### src/rtl/tri_dac_spi_tx_if.sv
// Signal bundle between the triangle generator side and the DAC SPI transmitter.
// Latency: none, wires only.
// Backpressure: none; the transmitter snapshots inputs once per frame and never stalls the source.
// Ports: en, tri_pos_bus, tri_neg_bus, ovr_clr (into the transmitter);
//        dac_cs_n, dac_sclk, dac_mosi, dac_ldac_n, busy, frame_done, overrun (out of it).
interface tri_dac_spi_tx_if;
    logic         en;
    logic [255:0] tri_pos_bus;
    logic [255:0] tri_neg_bus;
    logic         ovr_clr;
    logic         dac_cs_n;
    logic         dac_sclk;
    logic         dac_mosi;
    logic         dac_ldac_n;
    logic         busy;
    logic         frame_done;
    logic         overrun;

    modport master (
        output en, tri_pos_bus, tri_neg_bus, ovr_clr,
        input  dac_cs_n, dac_sclk, dac_mosi, dac_ldac_n, busy, frame_done, overrun
    );

    modport slave (
        input  en, tri_pos_bus, tri_neg_bus, ovr_clr,
        output dac_cs_n, dac_sclk, dac_mosi, dac_ldac_n, busy, frame_done, overrun
    );
endinterface

### src/rtl/tri_dac_spi_tx.sv
// Snapshots 32 triangle channel words per frame tick and writes them to a DAC over SPI, then pulses LDAC.
// Latency: cs_n falls 2 cycles after the tick cycle; frame = 32*(48*SCLK_DIV+CS_HIGH)+LDAC_CYCLES cycles.
// Backpressure: none; a tick that lands while busy is dropped and recorded in the sticky overrun flag.
// Ports: clk, rst_n (async active-low); bus (slave modport of tri_dac_spi_tx_if) carrying en,
//        tri_pos_bus, tri_neg_bus, ovr_clr in and dac_cs_n, dac_sclk, dac_mosi, dac_ldac_n,
//        busy, frame_done, overrun out.
// Optional macro TRI_DAC_OFFSET_BINARY_EN: invert data bit 15 of every word (offset-binary DACs).
module tri_dac_spi_tx #(
    parameter int FRAME_DIV   = 5000,
    parameter int SCLK_DIV    = 2,
    parameter int CS_HIGH     = 4,
    parameter int LDAC_CYCLES = 4
) (
    input  logic              clk,
    input  logic              rst_n,
    tri_dac_spi_tx_if.slave   bus
);

    typedef enum logic [2:0] {IDLE, LOAD, SHIFT, CS_GAP, LDAC} state_t;

    localparam int          FCW        = (FRAME_DIV > 1) ? $clog2(FRAME_DIV) : 1;
    localparam logic [FCW-1:0] FRAME_LAST = FCW'(FRAME_DIV - 1);
    localparam logic [15:0] SCLK_LAST  = 16'(SCLK_DIV - 1);
    localparam logic [15:0] GAP_LAST   = 16'(CS_HIGH - 1);
    localparam logic [15:0] LDAC_LAST  = 16'(LDAC_CYCLES - 1);

    // Header is {3'b001, channel}; the data field optionally has its sign bit flipped.
    function automatic logic [23:0] make_word(input logic [4:0] c, input logic [15:0] d);
`ifdef TRI_DAC_OFFSET_BINARY_EN
        return {3'b001, c, ~d[15], d[14:0]};
`else
        return {3'b001, c, d};
`endif
    endfunction

    state_t         state, state_nx;
    logic [FCW-1:0] fcnt;
    logic           tick;
    logic [4:0]     ch, ch_nx, ch_inc;
    logic [15:0]    step, step_nx;
    logic [4:0]     bitn, bitn_nx;
    logic [23:0]    sreg, sreg_nx;
    logic [511:0]   shadow, shadow_nx;
    logic           cs_n, cs_nx;
    logic           sclk, sclk_nx;
    logic           ldac_n, ldac_nx;
    logic           busy, busy_nx;
    logic           done_arm, arm_nx;
    logic           frame_done, done_nx;
    logic           overrun, ovr_nx;

    // Free-running frame divider, independent of en.
    always_ff @(posedge clk or negedge rst_n) begin
        if (!rst_n) begin
            fcnt <= '0;
        end else if (fcnt == FRAME_LAST) begin
            fcnt <= '0;
        end else begin
            fcnt <= fcnt + 1'b1;
        end
    end

    assign tick   = (fcnt == FRAME_LAST);
    assign ch_inc = ch + 5'd1;

    always_ff @(posedge clk or negedge rst_n) begin
        if (!rst_n) begin
            state      <= IDLE;
            ch         <= '0;
            step       <= '0;
            bitn       <= '0;
            sreg       <= '0;
            shadow     <= '0;
            cs_n       <= 1'b1;
            sclk       <= 1'b0;
            ldac_n     <= 1'b1;
            busy       <= 1'b0;
            done_arm   <= 1'b0;
            frame_done <= 1'b0;
            overrun    <= 1'b0;
        end else begin
            state      <= state_nx;
            ch         <= ch_nx;
            step       <= step_nx;
            bitn       <= bitn_nx;
            sreg       <= sreg_nx;
            shadow     <= shadow_nx;
            cs_n       <= cs_nx;
            sclk       <= sclk_nx;
            ldac_n     <= ldac_nx;
            busy       <= busy_nx;
            done_arm   <= arm_nx;
            frame_done <= done_nx;
            overrun    <= ovr_nx;
        end
    end

    always_comb begin
        state_nx  = state;
        ch_nx     = ch;
        step_nx   = step;
        bitn_nx   = bitn;
        sreg_nx   = sreg;
        shadow_nx = shadow;
        cs_nx     = cs_n;
        sclk_nx   = sclk;
        ldac_nx   = ldac_n;
        busy_nx   = busy;
        arm_nx    = 1'b0;
        done_nx   = done_arm;
        ovr_nx    = overrun;

        // A set event in the same cycle as a clear must win.
        if (bus.ovr_clr) ovr_nx = 1'b0;
        if (tick && busy) ovr_nx = 1'b1;

        case (state)
            IDLE: begin
                if (tick && bus.en) state_nx = LOAD;
            end
            LOAD: begin
                // Word 0 is built straight from the inputs since the shadow is
                // being written on this same edge.
                shadow_nx = {bus.tri_neg_bus, bus.tri_pos_bus};
                busy_nx   = 1'b1;
                ch_nx     = '0;
                step_nx   = '0;
                bitn_nx   = '0;
                sclk_nx   = 1'b0;
                cs_nx     = 1'b0;
                sreg_nx   = make_word(5'd0, bus.tri_pos_bus[15:0]);
                state_nx  = SHIFT;
            end
            SHIFT: begin
                if (step == SCLK_LAST) begin
                    step_nx = '0;
                    sclk_nx = ~sclk;
                    if (sclk) begin
                        // Falling edge: advance data or close the word.
                        if (bitn == 5'd23) begin
                            cs_nx    = 1'b1;
                            sreg_nx  = '0;
                            bitn_nx  = '0;
                            state_nx = CS_GAP;
                        end else begin
                            bitn_nx = bitn + 5'd1;
                            sreg_nx = {sreg[22:0], 1'b0};
                        end
                    end
                end else begin
                    step_nx = step + 16'd1;
                end
            end
            CS_GAP: begin
                if (step == GAP_LAST) begin
                    step_nx = '0;
                    if (ch == 5'd31) begin
                        ldac_nx  = 1'b0;
                        state_nx = LDAC;
                    end else begin
                        // Channel k lives at shadow[16k +: 16]: pos in the low half, neg above.
                        ch_nx    = ch_inc;
                        cs_nx    = 1'b0;
                        sreg_nx  = make_word(ch_inc, shadow[{ch_inc, 4'b0000} +: 16]);
                        state_nx = SHIFT;
                    end
                end else begin
                    step_nx = step + 16'd1;
                end
            end
            LDAC: begin
                if (step == LDAC_LAST) begin
                    step_nx  = '0;
                    ldac_nx  = 1'b1;
                    busy_nx  = 1'b0;
                    arm_nx   = 1'b1;
                    state_nx = IDLE;
                end else begin
                    step_nx = step + 16'd1;
                end
            end
            default: state_nx = IDLE;
        endcase
    end

    assign bus.dac_cs_n   = cs_n;
    assign bus.dac_sclk   = sclk;
    assign bus.dac_mosi   = sreg[23];
    assign bus.dac_ldac_n = ldac_n;
    assign bus.busy       = busy;
    assign bus.frame_done = frame_done;
    assign bus.overrun    = overrun;

endmodule

### src/flat_wrapper.sv
// flat-port wrapper written by rule: the top's interface ports become plain ports
module tri_dac_spi_tx_flat 
#(
    parameter int FRAME_DIV   = 5000,
    parameter int SCLK_DIV    = 2,
    parameter int CS_HIGH     = 4,
    parameter int LDAC_CYCLES = 4
)
  (clk, rst_n, bus_en, bus_tri_pos_bus, bus_tri_neg_bus, bus_ovr_clr, bus_dac_cs_n, bus_dac_sclk, bus_dac_mosi, bus_dac_ldac_n, bus_busy, bus_frame_done, bus_overrun);
  tri_dac_spi_tx_if bus_i ();
  input  logic clk;
  input  logic rst_n;
  input wire logic [$bits(bus_i.en)-1:0] bus_en;
  input wire logic [$bits(bus_i.tri_pos_bus)-1:0] bus_tri_pos_bus;
  input wire logic [$bits(bus_i.tri_neg_bus)-1:0] bus_tri_neg_bus;
  input wire logic [$bits(bus_i.ovr_clr)-1:0] bus_ovr_clr;
  output wire logic [$bits(bus_i.dac_cs_n)-1:0] bus_dac_cs_n;
  output wire logic [$bits(bus_i.dac_sclk)-1:0] bus_dac_sclk;
  output wire logic [$bits(bus_i.dac_mosi)-1:0] bus_dac_mosi;
  output wire logic [$bits(bus_i.dac_ldac_n)-1:0] bus_dac_ldac_n;
  output wire logic [$bits(bus_i.busy)-1:0] bus_busy;
  output wire logic [$bits(bus_i.frame_done)-1:0] bus_frame_done;
  output wire logic [$bits(bus_i.overrun)-1:0] bus_overrun;
  assign bus_i.en = bus_en;
  assign bus_i.tri_pos_bus = bus_tri_pos_bus;
  assign bus_i.tri_neg_bus = bus_tri_neg_bus;
  assign bus_i.ovr_clr = bus_ovr_clr;
  assign bus_dac_cs_n = bus_i.dac_cs_n;
  assign bus_dac_sclk = bus_i.dac_sclk;
  assign bus_dac_mosi = bus_i.dac_mosi;
  assign bus_dac_ldac_n = bus_i.dac_ldac_n;
  assign bus_busy = bus_i.busy;
  assign bus_frame_done = bus_i.frame_done;
  assign bus_overrun = bus_i.overrun;
  tri_dac_spi_tx #(.FRAME_DIV(FRAME_DIV), .SCLK_DIV(SCLK_DIV), .CS_HIGH(CS_HIGH), .LDAC_CYCLES(LDAC_CYCLES)) u_core (.clk(clk), .rst_n(rst_n), .bus(bus_i));
endmodule
### config.mk
export PLATFORM = ihp-sg13g2
export DESIGN_NAME = tri_dac_spi_tx_flat
export DESIGN_NICKNAME = d
export VERILOG_FILES = /design/src/rtl/tri_dac_spi_tx_if.sv /design/src/rtl/tri_dac_spi_tx.sv /design/src/flat_wrapper.sv
export SDC_FILE = /design/constraint.sdc
export NUM_CORES = 1
export LEC_CHECK = 0
export BUFFER_PORTS_ARGS = -buffer_cell sg13g2_buf_2
export CAP_MARGIN = 20
export CORE_MARGIN = 17
export CORE_UTILIZATION = 40
export CTS_CLUSTER_DIAMETER = 100
export DETAILED_ROUTE_END_ITERATION = 10
export GPL_ROUTABILITY_DRIVEN = 0
export HOLD_SLACK_MARGIN = 0.12
export PLACE_DENSITY = 0.68
export SETUP_SLACK_MARGIN = 0.05
export SLEW_MARGIN = 10
export SYNTH_ARGS = -nofsm -noshare
export SYNTH_HDL_FRONTEND = slang
export SYNTH_SLANG_ARGS = --single-unit
export TNS_END_PERCENT = 20
### constraint.sdc
create_clock -name clk -period 2.8 [get_ports clk]
set_input_delay 0.14 -clock clk [delete_from_list [all_inputs] [get_ports clk]]
set_output_delay 0.14 -clock clk [all_outputs]
set_load 0.02 [all_outputs]
---- Word-level counts from Yosys, hierarchy flattened ----
Index checks and enable logic that the tools add are counted.
cells by class
  shift operators ......................... 1
  add/sub/neg operators ................... 4
  reduce and logical (&&, ||, !) cells .... 19
  bitwise operators ....................... 1
  multiplexer cells ....................... 43
  equal/unequal tests ..................... 17
operators with widths
  cell                                            number
  variable part select 512 x 10 -> 16 bit         1
  2-to-1 mux 24 bit                               5
  case mux 24 bit (3 select lines)                1
  case mux 16 bit (3 select lines)                1
  2-to-1 mux 16 bit                               2
  2-to-1 mux 5 bit                                5
  2-to-1 mux 3 bit                                7
  case mux 5 bit (2 select lines)                 2
  adder 16 x 1 -> 16 bit, second input constant   1
  == test 16 x 1 -> 1 bit, second input constant  1
  == test 16 x 2 -> 1 bit, second input constant  1
  case mux 3 bit (5 select lines)                 1
  2-to-1 mux 1 bit                                14
  != test 2 x 1 -> 1 bit, second input constant   7
  adder 13 x 1 -> 13 bit, second input constant   1
  == test 13 bit, second input constant           1
  2-to-1 mux 13 bit                               1
  AND reduction 6 bit                             2
  adder 5 x 1 -> 5 bit, second input constant     2
  == test 5 bit, second input constant            2
  nonzero test 2 bit                              5
  == test 3 x 2 -> 1 bit, second input constant   2
  case mux 1 bit (2 select lines)                 3
  AND reduction 3 bit                             2
  12 further kinds                                15
storage, ports and cells
  word-level logic and storage cells ...... 99
  flip-flop bits (word level) ............. 585
  output and inout port bits .............. 7
  input port bits ......................... 516

---- Logic depth before layout (Yosys ltp) ----
Gate-level depths: netlist of the first run.
  word-level depth ........................ 5
  depth in mapped cells ................... 12
  mapped depth without buffers ............ 6

---- Least setup slack after synthesis of the first run ----
No wires, ideal clock.
  kind .................................... register -> register
  start point ............................. reg u_core.step[7]
  end point ............................... reg u_core.sreg[13]
  stages on the path, launching flop included .. 12
  library setup time ...................... 0.127 ns
  data required time ...................... 2.673 ns
  arrival ................................. 1.288 ns
  setup slack ............................. 1.385 ns
  period minus slack after synthesis ...... 1.415 ns
  buffers on the path ..................... 5
  cell sequence ........................... dfrbpq_1 > buf_8 > nor4_2 > and4_1 > buf_8 > nand4_1 > buf_4 > nand3_1 > buf_8 > buf_16 > mux2_1 > o21ai_1
between the ends
  cells in the longest elaborated chain, start to end .. 3
  elaborated cells on any way between the ends .. 5
  those cells by class .................... 4 x eq/ne; 1 x reduce/logical
RTL lines
  element                                                                    RTL line                                      RTL
  start: declaration                                                         tri_dac_spi_tx.sv:40                          logic [15:0] step, step_nx;
  start signal: assignment                                                   tri_dac_spi_tx.sv:84                          step <= step_nx;
  == test 16 x 2 -> 1 bit / == test 16 x 1 -> 1 bit (equally long branches)  tri_dac_spi_tx.sv:155, tri_dac_spi_tx.sv:135
  != test 2 x 1 -> 1 bit (no source line)                                    --
  AND reduction 5 bit (no source line) (*)                                   --
  end signal: assignment                                                     tri_dac_spi_tx.sv:86                          sreg <= sreg_nx;
  end: declaration                                                           tri_dac_spi_tx.sv:42                          logic [23:0] sreg, sreg_nx;
Every way passes the cells marked *; elsewhere a longest branch is shown, timed or not.
A chain may end at the register's enable or synchronous reset.

---- Worst setup path after layout of the first run ----
  start point ............................. reg u_core.state[1]
  end point ............................... reg u_core.shadow[112]
between the ends
  cells in the longest elaborated chain, start to end .. 1
RTL lines
  element                   RTL line               RTL
  start: declaration        tri_dac_spi_tx.sv:36   state_t state, state_nx;
  start signal: assignment  tri_dac_spi_tx.sv:82   state <= state_nx;
  == test 3 x 1 -> 1 bit    tri_dac_spi_tx.sv:117  case (state)
  end signal: assignment    tri_dac_spi_tx.sv:87   shadow <= shadow_nx;
  end: declaration          tri_dac_spi_tx.sv:43   logic [511:0] shadow, shadow_nx;
No other way between the ends.

==> results.toml, run 1 <==
[setup_path]
cpMostUsedCell = "buf_1"
critPathSlowestCell = "nand3_1"
crit_required_ns = 3.02
cp_slowest_stage_delay_ns = 0.48
r2r-start = "u_core.state[1]"
path_max_fanout = 8
crit_chain = "buf_1 -> inv_1 -> nand3_1 -> buf_8 -> buf_2 -> buf_1 -> buf_1 -> mux2_1"
cp_top_family = "buffers and inverters"
crit_path_start_kind = "register"
crit_path_end_kind = "register"
path_depth = 8
arrival_ns = 2.32
path_buf_inv = 6
worst-r2r-setup-slack_ns = 0.70
rr_worst_depth = 8
r2r-end = "u_core.shadow[112]"
worstSetupPathType = "reg -> reg"

[worst_hold_path]
holdCritStartpoint = "bus_en"
holdPathStages = 4
min_to = "u_core.state[0]"
hp-class = "in -> reg"

[logic_synthesis]
synth-seq-cells = 585
yosysUniqueCellTypes = 37
synth_most_common_cell = "dfrbpq_1"
syn_area_um2 = 49480
synth.avg_cell_area_um2 = 26.99
ys_warn_count = 1
yosys.area.top_type = "dfrbpq_1"
synth-main-ff-cell = "dfrbpq_1"
synth_cells = 1833
ys_seq_area_share_pct = 57.92
syn-num-nets = 2349
synth.top_cells.by_count = "585 x dfrbpq_1, 542 x mux2_1, 140 x mux4_1"
synth_top_area_share_pct = 57.92
synth_area_leaders = "dfrbpq_1 58%, mux2_1 20%, mux4_1 11%, buf_2 1.7%, o21ai_1 0.84%"

[die]
die_w_um = 385.7
start_util_pct = 40.49
io_pins = 523
row_count = 92
die_height_um = 385.7
nWellTaps = 0
die-area_um2 = 148800
core_um2 = 122200

[sta]
tightestPinTransition_ns = 0.5416
slew_violations = 0
rsz0062_at_grt = "no"
hold_violations = 0
drv_fanout = 1
min_period_over_period_pct = 74.88
finalClockSkew_ns = 0.01293
tns_ns = 0
setup_viol = 0
layout_min_cycle_time_ns = 2.097
max_slew_margin_pct = 78.40
fmax_ghz = 0.4769

[drt]
wl_metal2_mm = 74.49
drt_iter0_drc = 1615
drtPass1Iterations = 5
wl_per_cell_um = 44.11
routed_wl_mm = 136.1
drc_errors = 0
vias = 20743
via_per_inst = 6.724
ant_nets = 0
dr_wl_metal4_mm = 5.702
wl_metal3_mm = 55.83

[power_and_ir_drop]
leakagePower_nw = 4141
max-vdd-ir-drop_mv = 4.770
p_total_mw = 20.70
power_density_nw_per_um2 = 306.9

[global_routing]
grt_usage_pct = 11.66
grt_max_degree = 17
grt_remaining_overflow = 0
antenna_found_initial = 2
grt_pass1_wl_mm = 192.4
grt_pass1_vias = 22074

[cts]
cts.clk_slew.worst_paths_ns = 0.03
clk_latency_ns = 0.34
cts_buffers = 93
cts_tree = "done"
cts_buffer_depth = 3
cts_setup_buffers = 0
clock-sinks = 585
clockRootBuffer = "buf_16"
ctsHtreeMaxLevel = 4

[final_layout]
fin_area_um2 = 67440
final.fill_count = 5773
drive_gt1_share_pct = 21.43
area_delta_synth_final_pct = 36.30
layout.area.seq_um2 = 28660
multiInputGateArea_um2 = 18770
n_antenna_cell = 0
final_nets = 3592

[placed_design]
numPortBuffers = 522
dp_hpwl_mm = 99.24
post_dp_cell_area_um2 = 54490

[outcome]
violations = "max-fanout violations"
status = "finished with violations"

[run]
max_cap_viol_count = 0
[registers in the layout (all words and copies together), names as in the netlist]
register	cells
u_core.bus.dac_cs_n	1
u_core.bus.overrun	1
u_core.bitn	5
u_core.state	3
u_core.fcnt	13
u_core.done_arm	1
u_core.step	16
u_core.shadow	512
u_core.bus.dac_sclk	1
u_core.bus.dac_ldac_n	1
u_core.bus.busy	1
u_core.bus.frame_done	1
u_core.sreg	24
u_core.ch	5
[logic make-up (layout without fill, tap and decap cells)]
family                 count (synthesis)  after routing  share of synthesized area, %
multiplexers                         682            682                         30.66
flip-flops                           585            585                         57.92
buffers and inverters                210           1462                         4.148
AND/OR/NAND/NOR                      190            190                         3.564
AO/OA/AOI/OAI                        133            133                         2.741
XOR/XNOR                              33             33                        0.9681
[per-stage QoR]
stage                     hold slack, ns  setup slack [ns]  cells  util (%)
after floorplan                   0.1836             1.385   1833         -
after global placement            0.2043            0.7800   2468     44.60
after detailed placement          0.2037            0.7608   2468     44.60
after CTS                         0.1559            0.7404   3085     55.19
after global routing              0.1881            0.6101   3085     55.19
final                             0.2071            0.7033   3085     55.19
[worst max-delay path by stage]
| stage | startpoint | endpoint | slack, ns |
|---|---|---|---|
| 2_1_floorplan | u_core.step[7] | u_core.sreg[13] | 1.38 |
| 3_3_place_gp | u_core.ch[1] | u_core.sreg[13] | 0.78 |
| 3_5_place_dp | u_core.ch[1] | u_core.sreg[13] | 0.76 |
| 4_1_cts | u_core.state[1] | u_core.shadow[102] | 0.74 |
| 5_1_grt | u_core.ch[0] | u_core.sreg[13] | 0.61 |
| 6_report | u_core.state[1] | u_core.shadow[112] | 0.70 |
[metal layers]
layer | part of all wire, % | vias to the layer above | GRT usage (%)
Metal4 | 4.2 | 9 | 0.6172
Metal1 | - | 9895 | -
Metal3 | 41 | 624 | 17.26
Metal5 | 0.043 | - | 0
Metal2 | 55 | 10215 | 30.03
[worst reg2reg max path, stage by stage (launching register included)]
cell and delay, ns:
dfrbpq_1 0.17, buf_1 0.14, inv_1 0.19, nand3_1 0.48, buf_8 0.22, buf_2 0.14, buf_1 0.21, buf_1 0.23
mux2_1 0.19
[timing repair]
action | 4_1_cts | 5_1_grt
gates resized for setup | 0 | 0
hold buffers | 513 | 0
endpoints found under the hold margin | 524 | 0
[cells in the final DEF (no fill, tap or decap)]
cell type | synthesis | final
a21o_1 | 2 | 2
a21oi_1 | 40 | 40
a21oi_2 | 3 | 3
a221oi_1 | 14 | 14
a22oi_1 | 28 | 28
and2_1 | 15 | 15
and3_1 | 4 | 4
and3_2 | 3 | 3
and4_1 | 3 | 3
buf_1 | 30 | 257
buf_16 | 1 | 99
buf_2 | 91 | 535
buf_4 | 25 | 2
buf_8 | 14 | 5
dfrbpq_1 | 585 | 585
dlygate4sd3_1 | 0 | 513
inv_1 | 47 | 49
inv_2 | 2 | 2
mux2_1 | 542 | 542
mux4_1 | 140 | 140
nand2_1 | 34 | 34
nand2_2 | 3 | 3
nand2b_1 | 9 | 9
nand2b_2 | 1 | 1
nand3_1 | 26 | 26
nand4_1 | 16 | 16
nor2_1 | 44 | 44
nor2_2 | 1 | 1
nor2b_1 | 10 | 10
nor3_1 | 7 | 7
nor3_2 | 3 | 3
nor4_1 | 3 | 3
nor4_2 | 4 | 4
o21ai_1 | 46 | 46
or3_1 | 1 | 1
or4_1 | 3 | 3
xnor2_1 | 18 | 18
xor2_1 | 15 | 15
[final cells by class]
| type | instances | area share [%] |
|---|---|---|
| clock buffer | 102 | 6.764 |
| timing repair buffer | 1309 | 22.50 |
| sequential | 585 | 42.49 |
| multi-input combinational | 1038 | 27.83 |
| inverter | 49 | 0.4009 |
| clock inverter | 2 | 0.01614 |
[power breakdown]
part	switching (mW)	internal [mW]
Sequential	0.151	11.4
Clock	2.62	5.21
Combinational	0.461	0.847
Power figures use the tool's default switching activity.
==> run 2: changes to the inputs <==
==> constraint.sdc (replaced) <==
create_clock -name clk -period 2 [get_ports clk]
set_input_delay 0.1 -clock clk [delete_from_list [all_inputs] [get_ports clk]]
set_output_delay 0.1 -clock clk [all_outputs]
set_load 0.02 [all_outputs]
==> run 2 against run 1 <==
  * Critical path type unchanged
  * Sequential share of layout area shrank 0.25 points
  * The flow still finishes with violations (max-fanout violations)
  * Count of clock-buffer cells in the layout shrank 3
  * Global-route usage grew 0.35 points
  * Critical path depth shrank 1
==> results.toml, run 2 (synthesis gave the netlist of run 1 again) <==
[cts]
cts.clk_slew.worst_paths_ns = 0.02
cts_buffer_depth = 3
cts_setup_buffers = 0
clockRootBuffer = "buf_16"
ctsHtreeMaxLevel = 4
clock-sinks = 585
clk_latency_ns = 0.34
cts_buffers = 93
cts_tree = "done"

[final_layout]
regMostFlops = "u_core.shadow"
area_delta_synth_final_pct = 37.13
fin_area_um2 = 67850
final_nets = 3624
drive_gt1_share_pct = 22.37
fin_util_pct = 55.53
layout_commonest_cell = "dfrbpq_1"
reg.largest.list = "u_core.shadow (512), u_core.sreg (24), u_core.step (16)"
final.fill_count = 5766
n_antenna_cell = 0
layoutNonFillerInstCount = 3116
layout_common_cells = "585 x dfrbpq_1, 558 x buf_2, 542 x mux2_1"
largest_register_ffs = 512

[sta]
fin_ws_ns = 0.1955
hold_violations = 0
whs_ns = 0.2069
tns_ns = 0
min_period_over_period_pct = 90.23
layout_min_cycle_time_ns = 1.805
rsz0062_at_grt = "no"
max_slew_margin_pct = 81.16
drv_fanout = 1
setup_viol = 0
slew_violations = 0
tightestPinTransition_ns = 0.4725
finalClockSkew_ns = 0.01158
fmax_ghz = 0.5542

[die]
core_um2 = 122200
die_height_um = 385.7
die-area_um2 = 148800
nWellTaps = 0
io_pins = 523
die_w_um = 385.7
row_count = 92
start_util_pct = 40.49

[drt]
wl_metal2_mm = 75.42
vias = 20963
drtPass1Iterations = 5
dr_wl_metal4_mm = 6.636
drt_iter0_drc = 1737
drc_errors = 0
maxUsedRoutingLayer = "Metal5"
wl_metal3_mm = 58.73
wl_per_cell_um = 45.22
routed_wl_mm = 140.9
via_per_inst = 6.728
ant_nets = 0

[power_and_ir_drop]
switching_power_mw = 4.580
power.internal_mw = 24.36
max-vdd-ir-drop_mv = 6.132
power_density_nw_per_um2 = 426.7
p_clk_share_pct = 37.6
p_comb_share_pct = 6.4
share_seq_of_total_power_pct = 56.0
swShare_pct = 15.82
p_total_mw = 28.95
leakagePower_nw = 4121

[global_routing]
antenna_found_initial = 2
grt_remaining_overflow = 0
grt_pass1_vias = 22476
grt_max_degree = 17
grt_usage_pct = 12.01
grt_pass1_wl_mm = 198.1

[placed_design]
post_dp_cell_area_um2 = 54920
dp_slack_ns = 0.1537
dp_cells = 2499
numPortBuffers = 522
dp_hpwl_mm = 103.1

[outcome]
violations = "max-fanout violations"
status = "finished with violations"

[setup_path]
crit_required_ns = 2.21
crit_start = "u_core.ch[1]"
path_max_fanout = 8
worst-r2r-setup-slack_ns = 0.20
r2r-end = "u_core.sreg[7]"
crit_path_start_kind = "register"
rr_worst_depth = 7
r2r-start = "u_core.ch[1]"
worstSetupPathType = "reg -> reg"
crit_path_end_kind = "register"
arrival_ns = 2.02

[worst_hold_path]
holdPathStages = 0
min_to = "u_core.bus.frame_done"
holdCritStartpoint = "u_core.done_arm"
hp-class = "reg -> reg"

[run]
max_cap_viol_count = 0
run 2: changes by cell type in the layout (fill, tap and decap cells not counted), sizes merged:
cell         before  now
inv              51   53
dlygate4sd3     513  514
buf             898  926
run 2: how the worst max path moves through the flow:
stage	cells after the start	end
after floorplan	11	u_core.sreg[13]
after global placement	7	u_core.sreg[11]
after detailed placement	7	u_core.sreg[13]
after CTS	7	u_core.sreg[11]
after global routing	7	u_core.sreg[7]
final	7	u_core.sreg[7]
run 2: timing repair:
action / in CTS / in global routing
hold endpoints to repair: 527 / 0
gates resized for setup: 0 / 1
hold buffers: 514 / 0
endpoints found under the setup margin: 0 / 2
run 2: worst max-delay path, cell delays in order, from the launching register on:
cell and delay [ns]:
dfrbpq_1 0.22, buf_1 0.17, buf_1 0.20, buf_1 0.27, mux4_1 0.32, mux4_1 0.24, a221oi_1 0.17, a22oi_1 0.08
run 2: layout make-up:
class                      count  area (um2)  share of cell area (%)
clock buffer                  99        4491                   6.619
clock inverter                 4       38.10                 0.05616
inverter                      49       270.3                  0.3985
multi-input combinational   1038       18770                   27.66
sequential                   585       28660                   42.24
timing repair buffer        1341       15620                   23.03
run 2: power groups by stage:
| stage | Clock [mW] | Combinational (mW) | Sequential [mW] |
|---|---|---|---|
| finish | 10.9 | 1.85 | 16.2 |
| detailed placement | 0 | 1.17 | 16.3 |
| global placement | 0 | 1.15 | 16.3 |
| CTS | 10.9 | 1.81 | 16.2 |
| global route | 11.3 | 1.95 | 16.2 |
| floorplan | 0 | 0.420 | 16.2 |
run 2: layer usage:
metal / vias to the layer above / GRT usage, %
Metal4: 10 / 0.9427
Metal3: 688 / 18.14
Metal1: 9948 / -
Metal2: 10317 / 30.19
Metal5: - / 0
